$ cat config.mk
export PLATFORM = ihp-sg13g2
export DESIGN_NAME = mult_pipe_hs_flat
export DESIGN_NICKNAME = d
export VERILOG_FILES = /design/src/rtl/mult_pipe_pkg.sv /design/src/rtl/mult_pipe_hs_if.sv /design/src/rtl/mult_round_sat.sv /design/src/rtl/mult_pipe_hs.sv /design/src/flat_wrapper.sv
export SDC_FILE = /design/constraint.sdc
export NUM_CORES = 1
export LEC_CHECK = 0
export BUFFER_PORTS_ARGS = -buffer_cell sg13g2_buf_2
export CELL_PAD_IN_SITES_DETAIL_PLACEMENT = 0
export CELL_PAD_IN_SITES_GLOBAL_PLACEMENT = 2
export CORE_UTILIZATION = 37
export DETAILED_ROUTE_END_ITERATION = 6
export PLACE_DENSITY_LB_ADDON = 0.15
export RECOVER_POWER = 50
export SLEW_MARGIN = 30
export SYNTH_ARGS = -nofsm -noshare
export SYNTH_HDL_FRONTEND = slang
export SYNTH_HIERARCHICAL = 1
export SYNTH_SLANG_ARGS = --single-unit
$ cat constraint.sdc
create_clock -name clk -period 5 [get_ports clk]
set_clock_uncertainty 0.2 [all_clocks]
set_input_delay 1 -clock clk [delete_from_list [all_inputs] [get_ports clk]]
set_output_delay 1 -clock clk [all_outputs]
set_load 0.02 [all_outputs]
$ cat src/rtl/mult_pipe_pkg.sv
// Shared constants and helpers for the handshaked fixed-point multiplier.
// sat_signed works on a fixed wide signed value so any product width up to MAX_W fits.
package mult_pipe_pkg;

  localparam int RND_TRUNC   = 0;
  localparam int RND_HALF_UP = 1;
  localparam int MAX_W       = 128;

  typedef struct packed {
    logic             ovf;
    logic [MAX_W-1:0] clamped;
  } sat_t;

  function automatic sat_t sat_signed(input logic signed [MAX_W-1:0] value, input int out_w);
    logic signed [MAX_W-1:0] one;
    logic signed [MAX_W-1:0] hi;
    logic signed [MAX_W-1:0] lo;
    sat_t r;
    one = {{(MAX_W-1){1'b0}}, 1'b1};
    hi  = (one <<< (out_w - 1)) - one;
    lo  = -(one <<< (out_w - 1));
    r.ovf     = (value > hi) || (value < lo);
    r.clamped = (value > hi) ? hi : ((value < lo) ? lo : value);
    return r;
  endfunction

  function automatic bit widths_ok(input int a_w, input int b_w, input int out_w,
                                   input int lat, input int fs, input int rnd);
    return (a_w >= 2) && (b_w >= 2) && (out_w >= 1) && (out_w <= a_w + b_w) &&
           (lat >= 1) && (fs >= 0) && (fs <= a_w + b_w - 1) && (a_w + b_w < MAX_W) &&
           ((rnd == RND_TRUNC) || (rnd == RND_HALF_UP));
  endfunction

endpackage

$ cat src/rtl/mult_pipe_hs_if.sv
// Valid/ready operand and result bundle for mult_pipe_hs.
interface mult_pipe_hs_if #(
  parameter int A_W   = 18,
  parameter int B_W   = 18,
  parameter int OUT_W = 36
);
  logic                    in_valid;
  logic                    in_ready;
  logic signed [A_W-1:0]   a;
  logic signed [B_W-1:0]   b;
  logic                    out_valid;
  logic                    out_ready;
  logic signed [OUT_W-1:0] p;
  logic                    ovf;
  logic                    ovf_sticky;
  logic                    clr_sticky;
  logic                    busy;

  modport master (
    output in_valid, a, b, out_ready, clr_sticky,
    input  in_ready, out_valid, p, ovf, ovf_sticky, busy
  );

  modport slave (
    input  in_valid, a, b, out_ready, clr_sticky,
    output in_ready, out_valid, p, ovf, ovf_sticky, busy
  );
endinterface

$ cat src/rtl/mult_round_sat.sv
// Combinational shift / round-half-up / saturate-or-wrap of a full signed product to OUT_W.
module mult_round_sat
  import mult_pipe_pkg::*;
#(
  parameter int PW         = 36,
  parameter int OUT_W      = 36,
  parameter int FRAC_SHIFT = 0,
  parameter int ROUND      = 0,
  parameter int SATURATE   = 1
) (
  input  logic signed [PW-1:0]    prod,
  output logic signed [OUT_W-1:0] p,
  output logic                    ovf
);
  localparam int RND_POS = (FRAC_SHIFT > 0) ? FRAC_SHIFT - 1 : 0;
  localparam logic signed [PW:0] RND_ADD =
    ((ROUND == RND_HALF_UP) && (FRAC_SHIFT > 0)) ? ({{PW{1'b0}}, 1'b1} << RND_POS) : '0;

  // One extra bit keeps the rounding add from wrapping at the positive extreme.
  logic signed [PW:0] rnd_sum;
  logic signed [PW:0] shifted;
  sat_t               sat_r;
  logic               unused_hi;

  always_comb begin
    rnd_sum = (PW+1)'(prod) + RND_ADD;
    shifted = rnd_sum >>> FRAC_SHIFT;
    sat_r   = sat_signed(MAX_W'(shifted), OUT_W);
    ovf     = sat_r.ovf;
    p       = (SATURATE != 0) ? sat_r.clamped[OUT_W-1:0] : shifted[OUT_W-1:0];
  end

  assign unused_hi = ^sat_r.clamped[MAX_W-1:OUT_W];

endmodule

$ cat src/rtl/mult_pipe_hs.sv
// Pipelined signed fixed-point multiplier with valid/ready flow control and overflow flags.
// The whole pipe advances on one enable so a stalled output freezes every stage.
module mult_pipe_hs
  import mult_pipe_pkg::*;
#(
  parameter int A_W        = 18,
  parameter int B_W        = 18,
  parameter int OUT_W      = 36,
  parameter int LATENCY    = 3,
  parameter int FRAC_SHIFT = 0,
  parameter int ROUND      = 0,
  parameter int SATURATE   = 1
) (
  input logic           clk,
  input logic           rst_n,
  mult_pipe_hs_if.slave bus
);
  localparam int PW = A_W + B_W;

  if (!widths_ok(A_W, B_W, OUT_W, LATENCY, FRAC_SHIFT, ROUND)) begin : g_bad_params
    $error("mult_pipe_hs: parameter out of range");
  end

  logic [LATENCY-1:0]      vld_q;
  logic                    en;
  logic                    in_xfer;
  logic                    out_xfer;
  logic                    pre_vld;
  logic signed [PW-1:0]    prod_in;
  logic signed [PW-1:0]    prod_last;
  logic signed [OUT_W-1:0] p_rs;
  logic                    ovf_rs;
  logic signed [OUT_W-1:0] p_q;
  logic                    ovf_q;
  logic                    sticky_q;

  assign en       = !vld_q[LATENCY-1] || bus.out_ready;
  assign in_xfer  = bus.in_valid && en;
  assign out_xfer = vld_q[LATENCY-1] && bus.out_ready;
  assign prod_in  = PW'(bus.a) * PW'(bus.b);

  always_ff @(posedge clk or negedge rst_n) begin
    if (!rst_n) begin
      vld_q <= '0;
    end else if (en) begin
      vld_q[0] <= in_xfer;
      for (int i = 1; i < LATENCY; i++) vld_q[i] <= vld_q[i-1];
    end
  end

  if (LATENCY == 1) begin : g_lat1
    assign prod_last = prod_in;
    assign pre_vld   = in_xfer;
  end else begin : g_latn
    logic signed [PW-1:0] prod_q [LATENCY-1];

    always_ff @(posedge clk or negedge rst_n) begin
      if (!rst_n) begin
        for (int i = 0; i < LATENCY-1; i++) prod_q[i] <= '0;
      end else if (en) begin
        if (in_xfer) prod_q[0] <= prod_in;
        for (int i = 1; i < LATENCY-1; i++) begin
          if (vld_q[i-1]) prod_q[i] <= prod_q[i-1];
        end
      end
    end

    assign prod_last = prod_q[LATENCY-2];
    assign pre_vld   = vld_q[LATENCY-2];
  end

  mult_round_sat #(
    .PW(PW), .OUT_W(OUT_W), .FRAC_SHIFT(FRAC_SHIFT), .ROUND(ROUND), .SATURATE(SATURATE)
  ) u_round_sat (
    .prod (prod_last),
    .p    (p_rs),
    .ovf  (ovf_rs)
  );

  // P/OVF only load on a valid arrival, so bubbles never disturb a held result.
  always_ff @(posedge clk or negedge rst_n) begin
    if (!rst_n) begin
      p_q      <= '0;
      ovf_q    <= 1'b0;
      sticky_q <= 1'b0;
    end else begin
      if (en && pre_vld) begin
        p_q   <= p_rs;
        ovf_q <= ovf_rs;
      end
      if (out_xfer && ovf_q)  sticky_q <= 1'b1;
      else if (bus.clr_sticky) sticky_q <= 1'b0;
    end
  end

  assign bus.in_ready   = en;
  assign bus.out_valid  = vld_q[LATENCY-1];
  assign bus.p          = p_q;
  assign bus.ovf        = ovf_q;
  assign bus.ovf_sticky = sticky_q;
  assign bus.busy       = |vld_q;

endmodule

$ cat src/flat_wrapper.sv
// flat-port wrapper written by rule: the top's interface ports become plain ports
module mult_pipe_hs_flat import mult_pipe_pkg::*;
#(
  parameter int A_W        = 18,
  parameter int B_W        = 18,
  parameter int OUT_W      = 36,
  parameter int LATENCY    = 3,
  parameter int FRAC_SHIFT = 0,
  parameter int ROUND      = 0,
  parameter int SATURATE   = 1
)
  (clk, rst_n, bus_in_valid, bus_a, bus_b, bus_out_ready, bus_clr_sticky, bus_in_ready, bus_out_valid, bus_p, bus_ovf, bus_ovf_sticky, bus_busy);
  mult_pipe_hs_if #(.A_W(A_W), .B_W(B_W), .OUT_W(OUT_W)) bus_i ();
  input logic clk;
  input logic rst_n;
  input wire logic [$bits(bus_i.in_valid)-1:0] bus_in_valid;
  input wire logic [$bits(bus_i.a)-1:0] bus_a;
  input wire logic [$bits(bus_i.b)-1:0] bus_b;
  input wire logic [$bits(bus_i.out_ready)-1:0] bus_out_ready;
  input wire logic [$bits(bus_i.clr_sticky)-1:0] bus_clr_sticky;
  output wire logic [$bits(bus_i.in_ready)-1:0] bus_in_ready;
  output wire logic [$bits(bus_i.out_valid)-1:0] bus_out_valid;
  output wire logic [$bits(bus_i.p)-1:0] bus_p;
  output wire logic [$bits(bus_i.ovf)-1:0] bus_ovf;
  output wire logic [$bits(bus_i.ovf_sticky)-1:0] bus_ovf_sticky;
  output wire logic [$bits(bus_i.busy)-1:0] bus_busy;
  assign bus_i.in_valid = bus_in_valid;
  assign bus_i.a = bus_a;
  assign bus_i.b = bus_b;
  assign bus_i.out_ready = bus_out_ready;
  assign bus_i.clr_sticky = bus_clr_sticky;
  assign bus_in_ready = bus_i.in_ready;
  assign bus_out_valid = bus_i.out_valid;
  assign bus_p = bus_i.p;
  assign bus_ovf = bus_i.ovf;
  assign bus_ovf_sticky = bus_i.ovf_sticky;
  assign bus_busy = bus_i.busy;
  mult_pipe_hs #(.A_W(A_W), .B_W(B_W), .OUT_W(OUT_W), .LATENCY(LATENCY), .FRAC_SHIFT(FRAC_SHIFT), .ROUND(ROUND), .SATURATE(SATURATE)) u_core (.clk(clk), .rst_n(rst_n), .bus(bus_i));
endmodule
==> out/qor.csv, run 1 <==
stage;metric;value;unit
route;Total Wirelength;97.8;mm
cells_and_area;Antenna diodes;0;
logic_synthesis;xor and xnor area share after synthesis;23.3;%
cts;clock-pin slew on the worst setup and hold paths;0.02;ns
route;Final ANT Viol Nets;0;
cts;CTS Hold Buffers Added;0;
global_route;vias in the first global route;24000;
logic_synthesis;post-synthesis simple-gate area fraction;27.3;%
cts;worst-case clock buffer depth;3;
global_route;global route total overflow;0;
logic_synthesis;#FFs+latches synth;113;
timing;Final WS setup;-0.248;ns
cells_and_area;Non-Filler Instances;4389;
floorplan;Die Footprint;0.132;mm²
cts;CTS tree;built;
logic_synthesis;Top FF cell, synth;dfrbpq_1;
worst_setup_path;Critical Path Most Common Cell;o21ai_1;
route;DR pass1 iterations;5;
route;DRC;0;
timing;fmax;0.191;GHz
timing;worst-margin pin slew;0.320;ns
place;Inst Count DP;4222;
power;Static Leakage;3820;nW
route;Iter 0 DRT Violations;1252;
logic_synthesis;syn_area_per_cell;12.0;µm²
timing;unrepaired setup endpoints after global routing;yes;
min_path;Worst Min Path Start;u_core/g_latn.prod_q[52];
cts;Sinks on Clock Net;113;
cts;CTS buffer count;41;
logic_synthesis;post-synth cell types;38;
timing;Relative slew margins;87.2;%
logic_synthesis;post-synthesis mux area share;4.29;%
timing;final setup violation count;3;
job;max cap viols;0;
min_path;HP Class;flip-flop to flip-flop;
worst_setup_path;CP Buf/Inv Count;6;
timing;fin crit share;105;%
logic_synthesis;post-synthesis sequential area ratio;13.9;%
worst_setup_path;critical path's slowest cell;or4_1;
place;RePlAce Congestion;0.491;
worst_setup_path;worst reg2reg path startpoint;u_core/vld_q[2];
floorplan;core area;0.107;mm²
logic_synthesis;Syn Nets;3372;
power;PD cells;289;mW/mm²
route;vias per std cell;5.64;
global_route;largest net degree at the start of global routing;9;
cts;Skew-Pair Late Insertion Delay;0.24;ns
worst_setup_path;CP max stage delay;0.28;ns
global_route;Total Routing Usage GR;9.27;%
place;post-place setup slack;-0.504;ns
timing;Final Max Slew Viols;0;
floorplan;Die H;363;µm
outcome;failing checks;negative setup slack;
power;Final Power;14.2;mW
cells_and_area;Post-layout nets;4417;
logic_synthesis;Synth Cell Area;0.0398;mm²
cells_and_area;Area Overhead vs Synth;23.7;%
worst_setup_path;crit start category;primary input;
cells_and_area;fraction of layout cells with a size suffix above 1;8.32;%
logic_synthesis;largest family of logic cells by synthesized area;simple AND/OR/NAND/NOR gates;
timing;worst hold margin;0.0784;ns
timing;pins over their fanout limit;0;
route;routed via count;24800;
worst_setup_path;R2R setup slack;3.19;ns
worst_setup_path;Arrival @ worst endpoint;5.16;ns
logic_synthesis;Synth area leaders;xnor2_1 18%, dfrbpq_1 14%, nand2_1 9.7%;
logic_synthesis;complex-gate fraction of the synthesized area;19.2;%
place;Cell Area, Placed;0.0462;mm²
global_route;global-route wire length before repair;150;mm
logic_synthesis;Yosys top cell area share;18.3;%
place;Port-buffer cells;81;
worst_setup_path;Worst Path Required;4.92;ns
logic_synthesis;Synth warnings;5;
cells_and_area;cell area after layout;0.0493;mm²
place;HPWL Detailed;84.7;mm
logic_synthesis;Mapped Cells;3331;
cts;clock root buffer;buf_16;
floorplan;row count;86;
worst_setup_path;family with the most delay on the worst path;compound AO/OA/AOI/OAI gates;
worst_setup_path;Worst Setup SP;bus_b[7];
global_route;initial antenna violation count;0;
timing;Final TNS setup;-0.581;ns
floorplan;initial core utilization;37.4;%
floorplan;I/O pin count;82;
worst_setup_path;crit path max fanout;7;
logic_synthesis;area leader, netlist;xnor2_1;
timing;Tmin final;5.25;ns
floorplan;die width;363;µm
power;Max VDD drop;13.2;mV
worst_setup_path;CP Class;primary input to flip-flop;
cells_and_area;Filler Cell Count;6835;
timing;final hold vios;0;
route;wire length per cell;22.3;µm
cts;htree depth;5;
outcome;outcome;finished, violations left;
worst_setup_path;Crit. End Element;flip-flop;
cells_and_area;final design utilization;46.2;%
floorplan;Well Taps;0;
## cell usage after synthesis (all sizes together), types with 61 or more instances
master	count
a21oi	208
inv	64
nand3	61
or2	63
o21ai	342
xnor2	503
xor2	136
buf	382
nor2	186
a21o	75
a22oi	102
dfrbpq	113
nand2	538
and2	74
nand2b	70
nand4	109
mux2	94
## final timing paths
kind	endpoint	cells past startpoint
max in group asynchronous	u_core/g_latn.prod_q[54]	5
min	u_core/g_latn.prod_q[52]	2
max	u_core/g_latn.prod_q[71]	31
min reg2reg	u_core/g_latn.prod_q[52]	2
min in group asynchronous	u_core/bus.p[11]	1
max reg2reg	u_core/bus.p[11]	6
## per-layer routing
metal	part of all wire [%]	track usage, %	routed length, µm	vias to the layer above
Metal5	0.026	0	25	-
Metal4	2.5	0.0798	2450	4
Metal3	48	16.6	46900	510
Metal2	50	20.6	48500	10900
Metal1	-	-	-	13300
## flip-flops by register name, indices dropped and copies added (netlist names)
register,flops
u_core/bus.p,36
u_core/bus.ovf_sticky,1
u_core/vld_q,3
u_core/prod_last,36
u_core/bus.ovf,1
u_core/g_latn.prod_q,36
## cell families (layout without fill, tap and decap cells)
logic type             count (synthesis)  in the layout
AND/OR/NAND/NOR                     1273           1273
AO/OA/AOI/OAI                        765            765
XOR/XNOR                             639            639
buffers and inverters                446           1504
flip-flops                           113            113
multiplexers                          94             94
other                                  1              1
## cell type report
class	instances	area [µm²]	share of cell area [%]
timing repair buffer	1384	11800	24.0
multi-input combinational	2771	29600	60.1
tie	1	7.26	0.0147
sequential	113	5540	11.2
clock buffer	41	1860	3.77
inverter	64	348	0.707
clock inverter	15	81.6	0.166
## worst reg2reg max path: stages, from the launching register on
cell and delay [ns]:
dfrbpq_1 0.20, nand2b_1 0.19, nand2_1 0.19, buf_1 0.24, buf_1 0.22, buf_1 0.24, mux2_1 0.21
## cells in the final DEF, fill, tap and decap left out, types with 2 or more instances in the layout
cell type,instances
a21o_1,74
or2_1,63
buf_4,38
and2_1,73
buf_1,1110
buf_8,63
a21oi_2,22
and4_1,10
nand2_2,8
nor4_2,4
mux2_1,93
a21oi_1,186
nand3_1,61
nand2b_1,68
nand2b_2,2
dfrbpq_1,113
nor2b_1,41
xnor2_1,503
a22oi_1,102
nor2_2,3
a221oi_1,38
xor2_1,136
or3_1,23
and3_1,27
o21ai_1,342
buf_2,169
buf_16,45
nor3_2,7
inv_1,79
nand2_1,530
nor4_1,4
or4_1,11
nand3b_1,12
nor2_1,183
nand4_1,109
nor3_1,32
## timing repair
item                       in CTS  in global routing
resized for setup              29                 43
pin swaps                      48                104
setup endpoints to repair       4                  9
setup buffers                  45                 70
## power by group
part | internal, mW | switching (mW)
Sequential | 1.90 | 0.150
Combinational | 4.99 | 5.61
Clock | 1.20 | 0.396
No activity file was read; power rests on OpenSTA's default activity.
==> run 2, diff against run 1 <==
--- a/config.mk
+++ b/config.mk
@@ -12,6 +12,7 @@
 export DETAILED_ROUTE_END_ITERATION = 6
 export PLACE_DENSITY_LB_ADDON = 0.15
 export RECOVER_POWER = 50
+export SETUP_SLACK_MARGIN = 0.4
 export SLEW_MARGIN = 30
 export SYNTH_ARGS = -nofsm -noshare
 export SYNTH_HDL_FRONTEND = slang
==> out/qor.csv, run 2 (synthesis results as in run 1) <==
stage;metric;value;unit;change
outcome;outcome;finished, violations left;;unchanged
outcome;failing checks;negative setup slack;;unchanged
timing;Tmin final;5.03;ns;was 5.25 ns
cells_and_area;most frequent cells in the layout;1122 x buf_1, 510 x nand2_1, 503 x xnor2_1;;was 1110 x buf_1, 530 x nand2_1, 503 x xnor2_1
cells_and_area;final design utilization;47.8;%;was 46.2%
global_route;global route total overflow;0;;unchanged
min_path;Worst Min Path Start;u_core/g_latn.prod_q[37];;was u_core/g_latn.prod_q[52]
worst_setup_path;crit path max fanout;6;;was 7
place;Cell Area, Placed;0.0465;mm²;was 0.0462 mm²
cts;CTS buffer count;41;;unchanged
cells_and_area;Area Overhead vs Synth;28.0;%;was 23.7%
timing;final hold vios;0;;unchanged
cts;Skew-Pair Late Insertion Delay;0.25;ns;was 0.24 ns
floorplan;initial core utilization;37.4;%;unchanged
global_route;largest net degree at the start of global routing;9;;unchanged
cts;clock root buffer;buf_16;;unchanged
cells_and_area;Post-layout nets;4466;;was 4417
global_route;global-route wire length before repair;152;mm;was 150 mm
floorplan;I/O pin count;82;;unchanged
timing;worst-margin pin slew;0.378;ns;was 0.320 ns
timing;Relative slew margins;84.9;%;was 87.2%
cts;worst-case clock buffer depth;3;;unchanged
worst_setup_path;Worst Setup SP;bus_a[7];;was bus_b[7]
route;routed via count;24900;;was 24800
route;DR pass1 iterations;5;;unchanged
worst_setup_path;Arrival @ worst endpoint;4.96;ns;was 5.16 ns
cts;clock-pin slew on the worst setup and hold paths;0.02;ns;about the same
cts;htree depth;5;;unchanged
route;Metal4 wire len;2.58;mm;was 2.45 mm
route;Total Wirelength;97.6;mm;was 97.8 mm
worst_setup_path;Critical Path Most Common Cell;buf_1;;was o21ai_1
power;PD cells;290;mW/mm²;was 289 mW/mm²
timing;fmax;0.199;GHz;was 0.191 GHz
worst_setup_path;R2R setup slack;3.24;ns;was 3.19 ns
floorplan;Die H;363;µm;unchanged
cells_and_area;cell area after layout;0.0510;mm²;was 0.0493 mm²
floorplan;row count;86;;unchanged
place;RePlAce Congestion;0.489;;was 0.491
timing;unrepaired setup endpoints after global routing;yes;;unchanged
min_path;HP Class;flip-flop to flip-flop;;unchanged
place;HPWL Detailed;83.7;mm;was 84.7 mm
floorplan;Well Taps;0;;unchanged
floorplan;core area;0.107;mm²;unchanged
cts;CTS tree;built;;unchanged
cells_and_area;Antenna diodes;0;;unchanged
job;max cap viols;0;;unchanged
timing;fin crit share;101;%;was 105%
power;Final Power;14.8;mW;was 14.2 mW
timing;Final Max Slew Viols;0;;unchanged
global_route;vias in the first global route;24400;;was 24000
worst_setup_path;crit start category;primary input;;unchanged
worst_setup_path;Crit. End Element;flip-flop;;unchanged
cts;Sinks on Clock Net;113;;unchanged
worst_setup_path;worst reg2reg path startpoint;u_core/vld_q[2];;unchanged
timing;worst hold margin;0.0788;ns;was 0.0784 ns
worst_setup_path;CP Class;primary input to flip-flop;;unchanged
cells_and_area;fraction of layout cells with a size suffix above 1;10.2;%;was 8.32%
route;DRC;0;;unchanged
power;Max VDD drop;18.8;mV;was 13.2 mV
timing;pins over their fanout limit;0;;unchanged
cells_and_area;Non-Filler Instances;4438;;was 4389
route;Iter 0 DRT Violations;1153;;was 1252
power;Static Leakage;3770;nW;was 3820 nW
route;wl on Metal2;48.6;mm;was 48.5 mm
cells_and_area;Filler Cell Count;6718;;was 6835
place;Inst Count DP;4213;;was 4222
floorplan;Die Footprint;0.132;mm²;unchanged
route;vias per std cell;5.61;;was 5.64
worst_setup_path;Worst Path Required;4.92;ns;about the same
global_route;initial antenna violation count;0;;unchanged
route;routed wl Metal3;46.3;mm;was 46.9 mm
timing;Final WS setup;-0.0350;ns;was -0.248 ns
worst_setup_path;critical path's slowest cell;nand4_1;;was or4_1
cells_and_area;most common cell after layout, fill and taps aside;buf_1;;unchanged
global_route;Total Routing Usage GR;9.34;%;was 9.27%
route;wire length per cell;22.0;µm;was 22.3 µm
floorplan;die width;363;µm;unchanged
worst_setup_path;CP max stage delay;0.28;ns;about the same
place;Port-buffer cells;81;;unchanged
timing;final setup violation count;1;;was 3
route;Final ANT Viol Nets;0;;unchanged
-- run 2: changes by cell type in the layout (fill, tap and decap cells not counted), moves of 2 or more --
cell	before	now
buf_8	63	93
nand2_1	530	510
nand2_2	8	28
a21oi_1	186	167
a21oi_2	22	41
buf_16	45	61
buf_2	169	154
buf_1	1110	1122
nor2_1	183	176
nor2_2	3	10
buf_4	38	44
and2_1	73	71
and2_2	1	3
-- run 2: path summary, 6_finish.rpt --
check,depth (start not counted),end
setup / recovery,36,u_core/g_latn.prod_q[61]
hold / removal,2,u_core/g_latn.prod_q[37]
setup reg to reg,6,u_core/bus.p[8]
hold reg to reg,2,u_core/g_latn.prod_q[37]
max in group asynchronous,5,u_core/bus.p[14]
min in group asynchronous,1,u_core/bus.p[27]
-- run 2: layout make-up --
| class | count | area (µm²) | area share (%) |
|---|---|---|---|
| Clock buffer | 41 | 1860 | 3.65 |
| Timing Repair Buffer | 1433 | 13300 | 26.1 |
| Sequential cell | 113 | 5540 | 10.9 |
| Multi-Input combinational cell | 2771 | 29900 | 58.6 |
| Tie cell | 1 | 7.26 | 0.0142 |
| Clock inverter | 15 | 81.6 | 0.160 |
| Inverter | 64 | 348 | 0.683 |
-- run 2: timing repair --
item,4_1_cts,5_1_grt
setup buffers,113,56
endpoints found under the hold margin,0,0
setup endpoints to repair,7,18
pin swaps,137,126
gates resized for setup,129,72
hold buffers,0,0
-- run 2: where the power goes --
part / total (mW) / internal, mW / switching (mW)
Combinational: 11.1 / 5.32 / 5.83
Sequential: 2.05 / 1.90 / 0.150
Clock: 1.59 / 1.20 / 0.392
-- run 2: per-stage QoR --
stage               setup TNS (ns)  setup WS [ns]
finish                     -0.0350        -0.0350
global route                 -1.43         -0.299
CTS                              0          0.139
floorplan                        0          0.163
global placement            -0.595         -0.269
detailed placement           -1.00         -0.367
-- run 2: routing by layer --
metal	vias up	global-route usage (%)	part of all wire [%]
Metal1	13400	-	-
Metal4	6	0.230	2.6
Metal3	501	16.4	47
Metal2	11000	21.1	50
Metal5	-	0	0.078
-- run 2: critical path: cells and delay by family --
kind	cells	cell delay, ns
AO/OA/AOI/OAI	7	0.72
XOR/XNOR	3	0.46
buffers and inverters	16	1.24
multiplexers	1	0.12
AND/OR/NAND/NOR	9	1.44
==> run 3, diff against run 2 <==
--- a/config.mk
+++ b/config.mk
@@ -9,6 +9,7 @@
 export CELL_PAD_IN_SITES_DETAIL_PLACEMENT = 0
 export CELL_PAD_IN_SITES_GLOBAL_PLACEMENT = 2
 export CORE_UTILIZATION = 37
+export CTS_BUF_LIST = sg13g2_buf_2 sg13g2_buf_4 sg13g2_buf_8
 export DETAILED_ROUTE_END_ITERATION = 6
 export PLACE_DENSITY_LB_ADDON = 0.15
 export RECOVER_POWER = 50
==> out/qor.csv, run 3 (synthesis results as in run 1) <==
stage;metric;value;unit;change
worst_setup_path;Worst Path Required;4.94;ns;was 4.92 ns
route;Iter 0 DRT Violations;1166;;was 1153
cts;clock root buffer;buf_8;;was buf_16
timing;pins over their fanout limit;0;;unchanged
route;Total Wirelength;97.4;mm;was 97.6 mm
place;HPWL Detailed;83.7;mm;unchanged
route;vias per std cell;5.60;;was 5.61
cells_and_area;Non-Filler Instances;4437;;was 4438
cells_and_area;Post-layout nets;4465;;was 4466
cts;clock-pin slew on the worst setup and hold paths;0.02;ns;about the same
global_route;initial antenna violation count;0;;unchanged
global_route;global route total overflow;0;;unchanged
outcome;outcome;finished, violations left;;unchanged
timing;Final TNS setup;-0.0440;ns;was -0.0350 ns
place;RePlAce Congestion;0.489;;unchanged
floorplan;Die Footprint;0.132;mm²;unchanged
cts;CTS tree;built;;unchanged
cts;htree depth;5;;unchanged
timing;final hold vios;0;;unchanged
timing;Final Max Slew Viols;0;;unchanged
route;wire length per cell;21.9;µm;was 22.0 µm
global_route;Total Routing Usage GR;9.32;%;was 9.34%
power;Final Power;14.1;mW;was 14.8 mW
global_route;global-route wire length before repair;151;mm;was 152 mm
power;Max VDD drop;18.8;mV;about the same
cells_and_area;most common cell after layout, fill and taps aside;buf_1;;unchanged
route;Final ANT Viol Nets;0;;unchanged
cells_and_area;fraction of layout cells with a size suffix above 1;10.2;%;about the same
floorplan;initial core utilization;37.4;%;unchanged
timing;fmax;0.198;GHz;was 0.199 GHz
worst_setup_path;Arrival @ worst endpoint;4.98;ns;was 4.96 ns
cells_and_area;cell area after layout;0.0501;mm²;was 0.0510 mm²
place;Cell Area, Placed;0.0465;mm²;unchanged
place;Inst Count DP;4213;;unchanged
floorplan;I/O pin count;82;;unchanged
timing;Final WS setup;-0.0440;ns;was -0.0350 ns
cells_and_area;final design utilization;47.0;%;was 47.8%
power;PD cells;281;mW/mm²;was 290 mW/mm²
power;Static Leakage;3800;nW;was 3770 nW
cells_and_area;Area Overhead vs Synth;25.7;%;was 28.0%
floorplan;row count;86;;unchanged
global_route;vias in the first global route;24400;;about the same
timing;fin crit share;101;%;about the same
floorplan;Well Taps;0;;unchanged
timing;worst-margin pin slew;0.386;ns;was 0.378 ns
worst_setup_path;CP Class;primary input to flip-flop;;unchanged
cells_and_area;most frequent cells in the layout;1120 x buf_1, 510 x nand2_1, 503 x xnor2_1;;was 1122 x buf_1, 510 x nand2_1, 503 x xnor2_1
cts;CTS buffer count;41;;unchanged
min_path;HP Class;flip-flop to flip-flop;;unchanged
worst_setup_path;CP max stage delay;0.29;ns;was 0.28 ns
cts;worst-case clock buffer depth;3;;unchanged
worst_setup_path;Crit. End Element;flip-flop;;unchanged
worst_setup_path;CP Buf/Inv Count;16;;unchanged
cells_and_area;Antenna diodes;0;;unchanged
timing;Tmin final;5.04;ns;was 5.03 ns
floorplan;die width;363;µm;unchanged
global_route;largest net degree at the start of global routing;9;;unchanged
worst_setup_path;Critical Path Most Common Cell;buf_1;;unchanged
place;Port-buffer cells;81;;unchanged
cts;Sinks on Clock Net;113;;unchanged
outcome;failing checks;negative setup slack;;unchanged
worst_setup_path;critical path's slowest cell;nand4_1;;unchanged
timing;Relative slew margins;84.6;%;was 84.9%
worst_setup_path;family with the most delay on the worst path;simple AND/OR/NAND/NOR gates;;unchanged
cts;Skew-Pair Late Insertion Delay;0.26;ns;was 0.25 ns
job;max cap viols;0;;unchanged
floorplan;core area;0.107;mm²;unchanged
cts;CTS Hold Buffers Added;0;;unchanged
route;DR pass1 iterations;5;;unchanged
route;DRC;0;;unchanged
timing;final setup violation count;1;;unchanged
route;routed via count;24800;;was 24900
worst_setup_path;crit path max fanout;6;;unchanged
worst_setup_path;crit start category;primary input;;unchanged
floorplan;Die H;363;µm;unchanged
timing;unrepaired setup endpoints after global routing;yes;;unchanged
## run 3: cell type report
class / count / area [µm²]
clock buffer: 41 / 967
clock inverter: 15 / 81.6
fill: 6793 / 56500
inverter: 64 / 348
multi-input combinational: 2771 / 29900
sequential: 113 / 5540
tie: 1 / 7.26
timing repair buffer: 1432 / 13300
## run 3: what timing repair did
item / CTS / global route
pin swaps: 137 / 127
endpoints found under the setup margin: 7 / 18
setup buffers: 113 / 55
gates resized for setup: 128 / 73
## run 3: metal layers
layer / vias up / part of all wire, % / GRT usage (%) / wire, µm
Metal5: - / 0.060 / 0 / 58
Metal4: 6 / 2.5 / 0.230 / 2430
Metal3: 466 / 48 / 16.4 / 46300
Metal2: 10900 / 50 / 21.0 / 48600
Metal1: 13400 / - / - / -
## run 3: worst paths after layout
path | slack (ns) | startpoint | cells past startpoint | endpoint
setup / recovery | -0.04 | bus_b[12] | 36 | u_core/g_latn.prod_q[61]
hold / removal | 0.08 | u_core/g_latn.prod_q[45] | 2 | u_core/g_latn.prod_q[45]
setup reg to reg | 3.26 | u_core/vld_q[2] | 6 | u_core/bus.p[10]
hold reg to reg | 0.08 | u_core/g_latn.prod_q[45] | 2 | u_core/g_latn.prod_q[45]
max in group asynchronous | 2.80 | rst_n | 5 | u_core/bus.p[14]
min in group asynchronous | 0.85 | rst_n | 1 | u_core/bus.p[27]
## run 3: report_power, final
part	total [mW]	switching [mW]	internal, mW
registers	2.05	0.147	1.90
logic	11.1	5.81	5.32
clock network	0.904	0.292	0.609
## run 3: per-stage QoR
| step | hold WS [ns] | worst slack [ns] |
|---|---|---|
| global route | 0.102 | -0.271 |
| floorplan | 0.0621 | 0.163 |
| finish | 0.0799 | -0.0440 |
| CTS | 0.0819 | 0.154 |
| detailed placement | 0.0754 | -0.367 |
| global placement | 0.0722 | -0.269 |
## run 3: worst reg2reg max path, stage by stage, from the launching register on
cell and delay (ns):
dfrbpq_1 0.20, nand2b_1 0.17, nand2_1 0.18, buf_1 0.23
buf_1 0.21, buf_1 0.24, mux2_1 0.21
